### config.mk
export PLATFORM = ihp-sg13g2
export DESIGN_NAME = bg_mode_sequencer
export DESIGN_NICKNAME = d
export VERILOG_FILES = /design/src/rtl/bg_mode_sequencer.sv
export SDC_FILE = /design/constraint.sdc
export NUM_CORES = 1
export LEC_CHECK = 0
export BUFFER_PORTS_ARGS = -buffer_cell sg13g2_buf_2
export CAP_MARGIN = 20
export CORE_MARGIN = 20
export CORE_UTILIZATION = 59
export CTS_CLUSTER_SIZE = 7
export DETAILED_ROUTE_END_ITERATION = 10
export GPL_TIMING_DRIVEN = 0
export PLACE_DENSITY = 0.83
export SLEW_MARGIN = 30
export SYNTH_ARGS = -nofsm -noshare
export SYNTH_HDL_FRONTEND = slang
export SYNTH_SLANG_ARGS = --single-unit
### constraint.sdc
create_clock -name clk -period 2.1 [get_ports clk]
set_input_delay 0.21 -clock clk [delete_from_list [all_inputs] [get_ports clk]]
set_output_delay 0.21 -clock clk [all_outputs]
set_load 0.1 [all_outputs]
### src/rtl/bg_mode_sequencer.sv
// ============================================================================
// Module  : bg_mode_sequencer
// Brief   : Fades the background between drawing modes, flashes it on demand
//           and scrolls the colour matrix; all outputs registered.
// Revision: 1.0
// ============================================================================
`default_nettype none

module bg_mode_sequencer #(
    parameter int FRAMES_PER_STEP = 2,
    parameter int FLASH_FRAMES    = 8,
    parameter int SCROLL_STEP     = 1,
    parameter int MAX_LEFT_X      = 500,
    parameter int INIT_LEFT_X     = 100
) (
    input  logic        clk,
    input  logic        resetN,
    input  logic        startOfFrame,
    input  logic        modeReqValid,
    input  logic [1:0]  modeReq,
    output logic        modeReqReady,
    input  logic        flashReq,
    output logic [1:0]  bgMode,
    output logic [3:0]  bgEnableMask,
    output logic [1:0]  brightness,
    output logic        flashActive,
    output logic [10:0] matrixLeftX,
    output logic [15:0] frameCount
);

    localparam int STEP_W  = $clog2(FRAMES_PER_STEP + 1);
    localparam int FLASH_W = $clog2(FLASH_FRAMES + 1);

    localparam logic [STEP_W-1:0]  c_step_final  = STEP_W'(FRAMES_PER_STEP - 1);
    localparam logic [FLASH_W-1:0] c_flash_load  = FLASH_W'(FLASH_FRAMES);
    localparam logic [FLASH_W-1:0] c_flash_one   = FLASH_W'(1);
    localparam logic [11:0]        c_scroll_step = 12'(SCROLL_STEP);
    localparam logic [11:0]        c_max_left_x  = 12'(MAX_LEFT_X);
    localparam logic [10:0]        c_init_left_x = 11'(INIT_LEFT_X);

    localparam logic [1:0] c_mode_blank   = 2'd0;
    localparam logic [1:0] c_mode_borders = 2'd1;
    localparam logic [1:0] c_mode_rects   = 2'd2;
    localparam logic [1:0] c_mode_matrix  = 2'd3;

    typedef enum logic [1:0] {
        SHOW     = 2'd0,
        FADE_OUT = 2'd1,
        FADE_IN  = 2'd2
    } state_t;

    state_t               state_q,        state_d;
    logic [1:0]           bgMode_q,       bgMode_d;
    logic [3:0]           bgEnableMask_q, bgEnableMask_d;
    logic [1:0]           brightness_q,   brightness_d;
    logic                 modeReqReady_q, modeReqReady_d;
    logic                 flashActive_q,  flashActive_d;
    logic [10:0]          matrixLeftX_q,  matrixLeftX_d;
    logic [15:0]          frameCount_q,   frameCount_d;
    logic [STEP_W-1:0]    step_cnt_q,     step_cnt_d;
    logic [FLASH_W-1:0]   flash_cnt_q,    flash_cnt_d;
    logic [1:0]           pendingMode_q,  pendingMode_d;

    logic                 w_accept;
    logic                 w_step_done;
    logic [11:0]          w_scroll_sum;

    function automatic logic [3:0] mask_for(input logic [1:0] mode);
        logic [3:0] mask;
        mask = 4'b0000;
        case (mode)
            c_mode_blank:   mask = 4'b0000;
            c_mode_borders: mask = 4'b0011;
            c_mode_rects:   mask = 4'b0101;
            c_mode_matrix:  mask = 4'b1001;
            default:        mask = 4'b0000;
        endcase
        return mask;
    endfunction

    always_ff @(posedge clk or negedge resetN) begin
        if (!resetN) begin
            state_q        <= SHOW;
            bgMode_q       <= c_mode_blank;
            bgEnableMask_q <= 4'b0000;
            brightness_q   <= 2'd3;
            modeReqReady_q <= 1'b1;
            flashActive_q  <= 1'b0;
            matrixLeftX_q  <= c_init_left_x;
            frameCount_q   <= 16'd0;
            step_cnt_q     <= '0;
            flash_cnt_q    <= '0;
            pendingMode_q  <= 2'd0;
        end else begin
            state_q        <= state_d;
            bgMode_q       <= bgMode_d;
            bgEnableMask_q <= bgEnableMask_d;
            brightness_q   <= brightness_d;
            modeReqReady_q <= modeReqReady_d;
            flashActive_q  <= flashActive_d;
            matrixLeftX_q  <= matrixLeftX_d;
            frameCount_q   <= frameCount_d;
            step_cnt_q     <= step_cnt_d;
            flash_cnt_q    <= flash_cnt_d;
            pendingMode_q  <= pendingMode_d;
        end
    end

    always_comb begin
        state_d        = state_q;
        bgMode_d       = bgMode_q;
        brightness_d   = brightness_q;
        flashActive_d  = flashActive_q;
        matrixLeftX_d  = matrixLeftX_q;
        step_cnt_d     = step_cnt_q;
        flash_cnt_d    = flash_cnt_q;
        pendingMode_d  = pendingMode_q;

        w_accept     = modeReqValid && modeReqReady_q;
        w_step_done  = (step_cnt_q == c_step_final);
        w_scroll_sum = {1'b0, matrixLeftX_q} + c_scroll_step;

        frameCount_d = startOfFrame ? frameCount_q + 16'd1 : frameCount_q;

        // Scrolling is judged on the pre-edge state, so the acceptance cycle still scrolls.
        if (state_q == SHOW && bgMode_q == c_mode_matrix && startOfFrame) begin
            matrixLeftX_d = (w_scroll_sum > c_max_left_x) ? 11'd0 : w_scroll_sum[10:0];
        end

        case (state_q)
            SHOW: begin
                if (w_accept && modeReq != bgMode_q) begin
                    pendingMode_d = modeReq;
                    state_d       = FADE_OUT;
                    step_cnt_d    = '0;
                    flash_cnt_d   = '0;
                    flashActive_d = 1'b0;
                end else if (flashReq && !w_accept) begin
                    flash_cnt_d   = c_flash_load;
                    flashActive_d = 1'b1;
                end else if (startOfFrame && flash_cnt_q != '0) begin
                    flash_cnt_d   = flash_cnt_q - c_flash_one;
                    flashActive_d = (flash_cnt_q != c_flash_one);
                end
            end
            FADE_OUT: begin
                if (startOfFrame) begin
                    if (w_step_done) begin
                        step_cnt_d   = '0;
                        brightness_d = brightness_q - 2'd1;
                        if (brightness_q == 2'd1) begin
                            bgMode_d = pendingMode_q;
                            state_d  = FADE_IN;
                        end
                    end else begin
                        step_cnt_d = step_cnt_q + 1'b1;
                    end
                end
            end
            FADE_IN: begin
                if (startOfFrame) begin
                    if (w_step_done) begin
                        step_cnt_d   = '0;
                        brightness_d = brightness_q + 2'd1;
                        if (brightness_q == 2'd2) begin
                            state_d = SHOW;
                        end
                    end else begin
                        step_cnt_d = step_cnt_q + 1'b1;
                    end
                end
            end
            default: begin
                state_d    = SHOW;
                step_cnt_d = '0;
            end
        endcase

        // Ready and mask are registered copies of next-state facts so they move on the same edge.
        modeReqReady_d = (state_d == SHOW);
        bgEnableMask_d = mask_for(bgMode_d);
    end

    assign modeReqReady = modeReqReady_q;
    assign bgMode       = bgMode_q;
    assign bgEnableMask = bgEnableMask_q;
    assign brightness   = brightness_q;
    assign flashActive  = flashActive_q;
    assign matrixLeftX  = matrixLeftX_q;
    assign frameCount   = frameCount_q;

endmodule

`default_nettype wire

==> impl_results.md, run 1 <==
* Number of distinct library cell variants in the gate-level netlist after synthesis at 31
* Slew Limit Headroom at 89.2%
* Sequential-to-total area share from yosys stat at 55.0%
* DRT antenna net count at 0
* Overall die area at 15000 µm²
* Warnings from Yosys at 1
* Total number of vias at 1706
* Total power consumption of the routed design at 3.17 mW
* Max Clock Freq at 738 MHz
* Die extent in y at 122 µm
* Post-DP HPWL at 5150 µm
* Quantity of I/O buffers inserted on ports at 41
* Final hold violation count at 0
* End point of the critical path: matrixLeftX[7]
* CTS-repair resized insts at 0
* Category of the worst setup path launch point: register
* Number of antenna violations at the first check in global routing at 0
* Worst path setup slack after routing at 0.745 ns
* Synth top area cells: dfrbpq_1 (55%), xnor2_1 (8.0%), a21oi_1 (2.7%)
* Setup clock skew after layout at 0.00714 ns
* Flop2flop setup slack at 0.75 ns
* Global route overflow at 0
* Share of final-layout standard cells stronger than drive strength 1 at 21.5%
* Measured slew at the worst slew-check pin at 0.272 ns
* Remaining design rule violation count at 0
* Mean number of vias per cell at 6.01
* Maximum level of the CTS H-tree at 3
* Global-route wire length before repair at 10900 µm
* Overall fraction of global-route tracks in use at 6.42%
* Number of cells traversed by the worst register-to-register path at 8
* Period utilization at 64.5%
* Storage element area at 2200 µm²
* Largest fanout on the critical path at 8
* Total number of placement rows at 21
* Post-synthesis cell type with the largest combined area: dfrbpq_1
* Kind of critical path: register to register
* CP arrival at 1.46 ns
* Mean cell area of the mapped netlist at 18.4 µm²
* Number of buffers on the longest clock path at 2
* IR drop worst, VDD at 6.04 mV
* N_diodes at 0
* Vias in the first global route at 1728
* Area of all placed cells without fillers at 4620 µm²
* DR WL Metal3 at 2930 µm
* WP data required at 2.21 ns
* Primary flip-flop cell chosen by synthesis mapping: dfrbpq_1
* Maximum number of pins on one net before global-route repair at 9
* Fill cell count at 294
* Crit path capture type: register
* Initial standard-cell utilization of the core at 61.6%
* Metal2 routed wirelength after detailed routing at 3700 µm
* Reg-to-Reg Start: state_q[1]
* DIE WIDTH at 122 µm
* Power density of the placed cells at 686 nW/µm²
* Count of pins over their slew limit at 0
* Worst Setup Slack post-DPL at 0.770 ns
* Total I/O pin count at 44
* Share of the synthesized area in the top cell type at 55.0%
* Core Region at 6520 µm²
* Average wire length per cell after detail routing at 23.7 µm
* Top routing layer in use: Metal4
* Netlist area before placement at 4010 µm²
* Cell at the root of the clock tree: buf_4
* Setup violators final at 0
* RSZ-0062 raised after global routing: false
* TritonCTS clock tree: done
* Nets@finish at 290
* Tapcells at 0
* Number of iterations in the first detailed-routing pass at 4
* Total area of multi-input combinational cells at 1610 µm²
* Cts-stage hold buffer count at 0
* Wire length on Metal4 at 102 µm
* Reg2Reg Capture Point: matrixLeftX[7]
* Post-CTS Setup Repair Bufs at 0
* Final WL at 6730 µm
* Initial DRC Count at 92
* Clock latency reported for the late side of the worst-skew pair at 0.23 ns
* Num CTS Buffers at 9
* Number of max-fanout violations in the final report at 0
* Post-route setup TNS at 0 ns
* Fin crit period at 1.35 ns
* Max-cap violation count at 0
* Status: complete, no violations
* Final RePlAce weighted congestion at 0.540
* Synth-to-Final Area Change at 15.3%
* Post-detailed-placement cell area at 4480 µm²
* Number of instances in the synthesized netlist at 218
* Hold Crit Class: primary input to register
* Standby leakage power at 145 nW
* Synthesis-stage register bit count at 45
* Clock slew at reported path FFs at 0.05 ns
* Launching element of the worst setup path: state_q[1]
* Clock sinks at 45
## metal layers
metal / global-route usage, % / vias to the layer above
Metal1: - / 907
Metal2: 16.7 / 772
Metal3: 9.84 / 27
Metal4: 0 / 0
Metal5: 0 / -
## registers in the layout, indices dropped and copies added (netlist names), 2 cells and up
register,flops
frameCount,16
brightness,2
state_q,2
pendingMode_q,2
flash_cnt_q,4
matrixLeftX,9
step_cnt_q,2
bgMode,2
bgEnableMask,4
## cell families after synthesis
family | synth area share, %
muxes | 2.71
AOI/OAI and AO/OA | 8.00
buffers and inverters | 4.75
other | 0.181
and+or+nand+nor | 20.4
DFF | 55.0
xor gates and xnor gates | 9.05
## report_power, final
group	internal, mW	switching [mW]	total (mW)
registers	1.48	0.150	1.63
logic	0.336	0.854	1.19
clock network	0.162	0.187	0.349
## per-stage QoR
stage | cells | hold slack [ns] | util (%)
after floorplan | 219 | 0.253 | -
after global placement | 260 | 0.266 | 67.4
after detailed placement | 272 | 0.265 | 68.7
after CTS | 284 | 0.178 | 71.0
after global routing | 284 | 0.175 | 71.0
final | 284 | 0.186 | 71.0
## worst min-delay path by stage
stage             startpoint                to  slack, ns  cells after the start
2_1_floorplan  step_cnt_q[1]     step_cnt_q[1]       0.25                      1
3_3_place_gp   step_cnt_q[1]     step_cnt_q[1]       0.27                      1
3_5_place_dp   step_cnt_q[1]     step_cnt_q[1]       0.26                      1
4_1_cts           modeReq[0]  pendingMode_q[0]       0.18                      2
5_1_grt           modeReq[1]  pendingMode_q[1]       0.17                      2
6_report          modeReq[0]  pendingMode_q[0]       0.19                      2
## area by class of cell
type / instances / area share (%)
Multi-Input combinational cell: 144 / 34.8
Sequential cell: 45 / 47.7
Inverter: 19 / 2.24
Timing Repair Buffer: 53 / 9.93
Clock buffer: 9 / 2.82
Clock inverter: 3 / 0.353
Buffer: 9 / 1.88
Tie cell: 2 / 0.314
## Yosys cell counts, types with 4 or more instances
cell and count:
nor2_1 9, a22oi_1 6, nand3_1 10, dfrbpq_1 45
a21oi_1 12, mux2_1 6, nand2_1 8, xnor2_1 22
buf_2 4, nand2b_1 9, a21o_1 4, nand3b_1 4
inv_1 19, nor2b_1 4, nand4_1 7, o21ai_1 9
and2_1 5, nor3_1 6
## cells in the final DEF, fill, tap and decap left out, types with 3 or more instances in the layout
master,n
inv_1,22
nand4_1,7
a21oi_1,12
dfrbpq_1,45
nor2b_1,4
buf_4,11
mux2_1,6
nor3_1,6
and3_1,3
and2_1,5
buf_2,45
nand3_1,10
buf_1,15
o21ai_1,9
nor4_2,3
a21o_1,4
nand2b_1,9
xor2_1,3
nand2_1,8
a22oi_1,6
nor2_1,9
nor4_1,3
or3_1,3
nand3b_1,4
xnor2_1,22
## critical path: stages, from the launching register on
cell,delay [ns]
dfrbpq_1,0.18
buf_4,0.07
buf_1,0.13
or2_1,0.13
buf_4,0.08
buf_1,0.14
or3_1,0.21
nor4_2,0.12
mux2_1,0.18
No activity file was read; power rests on OpenSTA's default activity.
==> run 2, diff against run 1 <==
--- a/config.mk
+++ b/config.mk
@@ -5,14 +5,15 @@
 export SDC_FILE = /design/constraint.sdc
 export NUM_CORES = 1
 export LEC_CHECK = 0
+export ABC_AREA = 1
 export BUFFER_PORTS_ARGS = -buffer_cell sg13g2_buf_2
 export CAP_MARGIN = 20
 export CORE_MARGIN = 20
-export CORE_UTILIZATION = 59
+export CORE_UTILIZATION = 49
 export CTS_CLUSTER_SIZE = 7
 export DETAILED_ROUTE_END_ITERATION = 10
 export GPL_TIMING_DRIVEN = 0
-export PLACE_DENSITY = 0.83
+export PLACE_DENSITY = 0.74
 export SLEW_MARGIN = 30
 export SYNTH_ARGS = -nofsm -noshare
 export SYNTH_HDL_FRONTEND = slang
==> constraint.sdc (replaced) <==
create_clock -name clk -period 1.11 [get_ports clk]
set_input_delay 0.111 -clock clk [delete_from_list [all_inputs] [get_ports clk]]
set_output_delay 0.111 -clock clk [all_outputs]
set_load 0.1 [all_outputs]
==> impl_results.md, run 2 <==
* Core Region at 7220 µm²
* Maximum number of pins on one net before global-route repair at 9
* IR drop worst, VDD at 14.2 mV
* Overall die area at 16200 µm²
* Clock latency reported for the late side of the worst-skew pair at 0.22 ns
* Library cell with the highest instance count after synthesis: dfrbpq_1
* Measured slew at the worst slew-check pin at 0.244 ns
* Synth-to-Final Area Change at 22.2%
* Fill cell count at 387
* Slowest cell on the critical path: dfrbpq_2
* DRT antenna net count at 0
* Final RePlAce weighted congestion at 0.491
* Overall fraction of global-route tracks in use at 5.41%
* Final hold violation count at 0
* Clock slew at reported path FFs at 0.05 ns
* Family of cells with the greatest summed delay on the critical path: simple AND/OR/NAND/NOR gates
* Largest fanout on the critical path at 5
* Number of distinct library cell variants in the gate-level netlist after synthesis at 21
* Count of pins over their slew limit at 0
* Quantity of I/O buffers inserted on ports at 41
* Global-route wire length before repair at 9840 µm
* DIE WIDTH at 127 µm
* Remaining design rule violation count at 0
* Average wire length per cell after detail routing at 20.8 µm
* Vias in the first global route at 1605
* Worst stage delay on the critical path at 0.21 ns
* Setup clock skew after layout at 0.00486 ns
* Total number of vias at 1633
* Standby leakage power at 188 nW
* Nets@finish at 308
* Synth top area cells: dfrbpq_1 (59%), nand2_1 (6.2%), nor2_1 (5.6%)
* Number of iterations in the first detailed-routing pass at 4
* Share of final-layout standard cells stronger than drive strength 1 at 29.7%
* Ordered cell list for the critical path: nand2_2 > nor3_2 > nand4_1 > buf_2 > nor3_2 > nand3_1 > nand2_1
* Cell at the root of the clock tree: buf_4
* Kind of critical path: register to register
* Hold Crit Class: primary input to register
* Category of the worst setup path launch point: register
* Netlist area before placement at 3740 µm²
* Number of antenna violations at the first check in global routing at 0
* Slew Limit Headroom at 90.3%
* Num CTS Buffers at 9
* Total power consumption of the routed design at 6.64 mW
* Max-cap violation count at 0
* Largest register FFs at 16
* Storage element area at 2240 µm²
* Primary flip-flop cell chosen by synthesis mapping: dfrbpq_1
* Post-detailed-placement cell area at 4230 µm²
* Initial DRC Count at 65
* Total area of multi-input combinational cells at 1380 µm²
* Final WL at 6360 µm
* Total number of placement rows at 22
* Post-synthesis cell type with the largest combined area: dfrbpq_1
* Clock sinks at 45
* Global route overflow at 0
* Die extent in y at 127 µm
* Max Clock Freq at 945 MHz
* WP data required at 1.22 ns
* Mean cell area of the mapped netlist at 16.7 µm²
* Number of buffers on the longest clock path at 2
* Power density of the placed cells at 1450 nW/µm²
* Cts-stage hold buffer count at 0
* Maximum level of the CTS H-tree at 3
* Initial standard-cell utilization of the core at 51.8%
* Top library cells by usage in the layout, fill and taps aside: buf_2 (42), inv_1 (33), nand2_1 (31)
* Tapcells at 0
* Setup violators final at 0
* TritonCTS clock tree: done
* Worst path most repeated cell: nor3_2
* Most common cell after layout, fill and taps aside: buf_2
* Top post-synthesis cells by count: dfrbpq_1 (45), inv_1 (33), nand2_1 (32)
* RSZ-0062 raised after global routing: true
* Post-DP HPWL at 4780 µm
* N_diodes at 0
* Share of the synthesized area in the top cell type at 58.9%
* Worst path setup slack after routing at 0.0518 ns
* Fin crit period at 1.06 ns
* Status: complete, no violations
* Post-route setup TNS at 0 ns
* Area of all placed cells without fillers at 4580 µm²
* Warnings from Yosys at 1
* Crit path capture type: register
* Number of max-fanout violations in the final report at 0
* Mean number of vias per cell at 5.34
* Total I/O pin count at 44
* Sequential-to-total area share from yosys stat at 58.9%
* Period utilization at 95.3%
* Synthesis-stage register bit count at 45
* Post-Layout Cell Count at 306
* Number of buffers and inverters on the critical path at 1
* Cell count after placement at 273
* Worst Setup Slack post-DPL at -0.122 ns
* CP arrival at 1.17 ns
* Number of instances in the synthesized netlist at 224
-- run 2: changes by cell type after synthesis, moves of 5 or more --
cell	delta
a22oi_1	-6
and2_1	-5
inv_1	+14
nand2_1	+24
nor2_1	+20
xnor2_1	-11
-- run 2: stage by stage --
step	hold slack (ns)	utilization, %
final	0.0701	63.4
after global routing	0.0595	63.4
after CTS	0.0644	61.8
after detailed placement	0.269	58.5
after global placement	0.268	57.8
after floorplan	0.184	-
-- run 2: logic make-up after synthesis --
group / after synthesis / share of synthesized area, %
simple gates: 103 / 23.1
flops: 45 / 58.9
buf+inv: 35 / 5.18
compound gates: 22 / 5.52
xor+xnor: 16 / 6.20
mux: 2 / 0.969
other cells: 1 / 0.194
-- run 2: layout make-up --
cell class	count	share of cell area [%]
clock buffers	13	3.49
flip-flops and latches	45	48.9
multi-input cells	143	30.1
repair buffers	65	12.4
plain buffers	2	0.317
tie cells	2	0.317
inverters	33	4.04
clock inverters	3	0.357
-- run 2: final timing paths --
| path | from | to | slack, ns | cells past startpoint |
|---|---|---|---|---|
| worst max-delay path | frameCount[0] | frameCount[11] | 0.05 | 7 |
| worst min-delay path | startOfFrame | frameCount[0] | 0.07 | 2 |
| worst max register to register | frameCount[0] | frameCount[11] | 0.05 | 7 |
| worst min register to register | frameCount[15] | frameCount[15] | 0.28 | 1 |
| max in group asynchronous | resetN | bgMode[0] | 0.53 | 3 |
| min in group asynchronous | resetN | frameCount[8] | 0.24 | 2 |
-- run 2: timing repair --
item | 4_1_cts | 5_1_grt
setup endpoints to repair | 9 | 14
endpoints found under the hold margin | 0 | 0
setup buffers | 5 | 12
pin swaps | 3 | 7
resized for setup | 0 | 6
-- run 2: report_power, final --
| part | switching, mW | internal (mW) |
|---|---|---|
| logic | 2.02 | 0.666 |
| registers | 0.281 | 2.97 |
| clock network | 0.362 | 0.347 |
| total | 2.66 | 3.98 |
-- run 2: layer usage --
layer | GRT usage (%) | wire (µm) | vias up | share of wire [%]
Metal5 | 0 | 0 | - | 0
Metal4 | 0 | 105 | 0 | 1.6
Metal3 | 8.33 | 2770 | 20 | 44
Metal2 | 14.0 | 3490 | 714 | 55
Metal1 | - | - | 899 | -
==> run 3, diff against run 2 <==
--- a/config.mk
+++ b/config.mk
@@ -6,7 +6,7 @@
 export NUM_CORES = 1
 export LEC_CHECK = 0
 export ABC_AREA = 1
-export BUFFER_PORTS_ARGS = -buffer_cell sg13g2_buf_2
+export BUFFER_PORTS_ARGS = -buffer_cell sg13g2_buf_1
 export CAP_MARGIN = 20
 export CORE_MARGIN = 20
 export CORE_UTILIZATION = 49
==> impl_results.md, run 3 (same netlist as run 2, synthesis figures left out) <==
* Status: complete, no violations
* GRT Max-Usage Layer: Metal2
* Nets@finish at 311
* Total power consumption of the routed design at 6.55 mW
* Synth-to-Final Area Change at 20.5%
* Overall die area at 16200 µm²
* Average wire length per cell after detail routing at 20.8 µm
* Number of iterations in the first detailed-routing pass at 4
* Metal2 Use GR at 15.6%
* Area of all placed cells without fillers at 4510 µm²
* Setup clock skew after layout at 0.00478 ns
* Slew Limit Headroom at 82.7%
* GR Layer Usage Metal4 at 0%
* Maximum level of the CTS H-tree at 3
* Most common cell after layout, fill and taps aside: buf_1
* Reg2Reg Capture Point: frameCount[11]
* IR drop worst, VDD at 22.1 mV
* Global-route wire length before repair at 10200 µm
* CP arrival at 1.16 ns
* Fill cell count at 398
* Largest fanout on the critical path at 5
* Remaining design rule violation count at 0
* DRT antenna net count at 0
* N_diodes at 0
* Post-layout utilization of the core at 62.5%
* Final WL at 6440 µm
* Tapcells at 0
* Share of final-layout standard cells stronger than drive strength 1 at 15.5%
* Measured slew at the worst slew-check pin at 0.434 ns
* Global route overflow at 0
* Quantity of I/O buffers inserted on ports at 41
* WP data required at 1.22 ns
* Endpoint with the worst hold slack: frameCount[0]
* Mean number of vias per cell at 5.23
* Num CTS Buffers at 9
* Reg-to-Reg Start: frameCount[0]
* Initial standard-cell utilization of the core at 51.8%
* Die extent in y at 127 µm
* Clock sinks at 45
* Count of pins over their slew limit at 0
* TritonCTS clock tree: done
* Instance count along the most critical hold path at 2
* DIE WIDTH at 127 µm
* Number of antenna violations at the first check in global routing at 0
* Vias in the first global route at 1622
* Number of max-fanout violations in the final report at 0
* Cell at the root of the clock tree: buf_4
* Top library cells by usage in the layout, fill and taps aside: buf_1 (71), inv_1 (33), nand2_1 (31)
* Post-DP HPWL at 4860 µm
* Category of the worst setup path launch point: register
* Hold Crit Class: primary input to register
* Number of buffers on the longest clock path at 2
* Total number of vias at 1616
* Total number of placement rows at 22
* Clock latency reported for the late side of the worst-skew pair at 0.23 ns
* Power density of the placed cells at 1450 nW/µm²
* Flop2flop setup slack at 0.06 ns
* Maximum number of pins on one net before global-route repair at 9
* Storage element area at 2240 µm²
* GR Metal3 Demand/Resource at 8.35%
* Standby leakage power at 187 nW
* Max-cap violation count at 0
* Core Region at 7220 µm²
* Fin crit period at 1.05 ns
* Max Clock Freq at 949 MHz
* Period utilization at 95.0%
* Crit path capture type: register
* Number of cells traversed by the worst register-to-register path at 7
* RSZ-0062 raised after global routing: true
* Final hold violation count at 0
* Total area of multi-input combinational cells at 1380 µm²
* Origin of the worst min-delay path: startOfFrame
* Total I/O pin count at 44
* Initial DRC Count at 110
* Setup violators final at 0
* Clock slew at reported path FFs at 0.04 ns
* Final RePlAce weighted congestion at 0.491
* Overall fraction of global-route tracks in use at 5.75%
* Post-detailed-placement cell area at 4150 µm²
* Kind of critical path: register to register
* Largest register FFs at 16
-- run 3: cell types whose count changed in the layout (fill, tap and decap cells not counted), sizes merged --
cell,change
buf,+3
-- run 3: area by class of cell --
type,count,area share (%)
inverter,33,4.10
multi-input combinational,143,30.5
clock buffer,13,3.54
sequential,45,49.6
clock inverter,3,0.362
tie,2,0.322
timing repair buffer,68,11.3
buffer,2,0.322
-- run 3: stage by stage --
step	setup TNS [ns]	instances	setup slack (ns)	hold WS [ns]
after floorplan	-0.223	225	-0.0655	0.184
after global placement	-15.11	266	-0.331	0.267
after detailed placement	-1.25	273	-0.161	0.270
after CTS	0	293	0.0224	0.0967
after global routing	-0.0388	309	-0.0228	0.0863
final	0	309	0.0560	0.107
-- run 3: what timing repair did --
action	in CTS	in global routing
hold buffers	0	0
setup buffers	4	16
setup endpoints to repair	15	17
pin swaps	3	10
gates resized for setup	0	5
-- run 3: worst max-delay path by stage --
stage / to / start / cells past startpoint / slack (ns)
finish: frameCount[11] / frameCount[0] / 7 / 0.06
global route: frameCount[11] / frameCount[0] / 7 / -0.02
CTS: frameCount[11] / frameCount[0] / 7 / 0.02
detailed placement: bgEnableMask[2] / startOfFrame / 8 / -0.16
global placement: pendingMode_q[1] / resetN / 1 / -0.33
floorplan: frameCount[11] / frameCount[0] / 7 / -0.07
-- run 3: report_power, final --
group	internal (mW)	switching [mW]
Combinational	0.573	2.03
Clock	0.346	0.356
Sequential	2.97	0.275
Total	3.89	2.66
-- run 3: metal layers --
layer | wire, µm | vias up
Metal2 | 3610 | 690
Metal5 | 0 | -
Metal1 | - | 906
Metal4 | 141 | 0
Metal3 | 2690 | 20
-- run 3: worst max-delay path: stages (launching register included) --
cell      delay [ns]
dfrbpq_2        0.20
nand2_2         0.07
nor3_2          0.15
nand4_1         0.11
buf_2           0.12
nor3_2          0.14
nand3_1         0.10
nand2_1         0.05
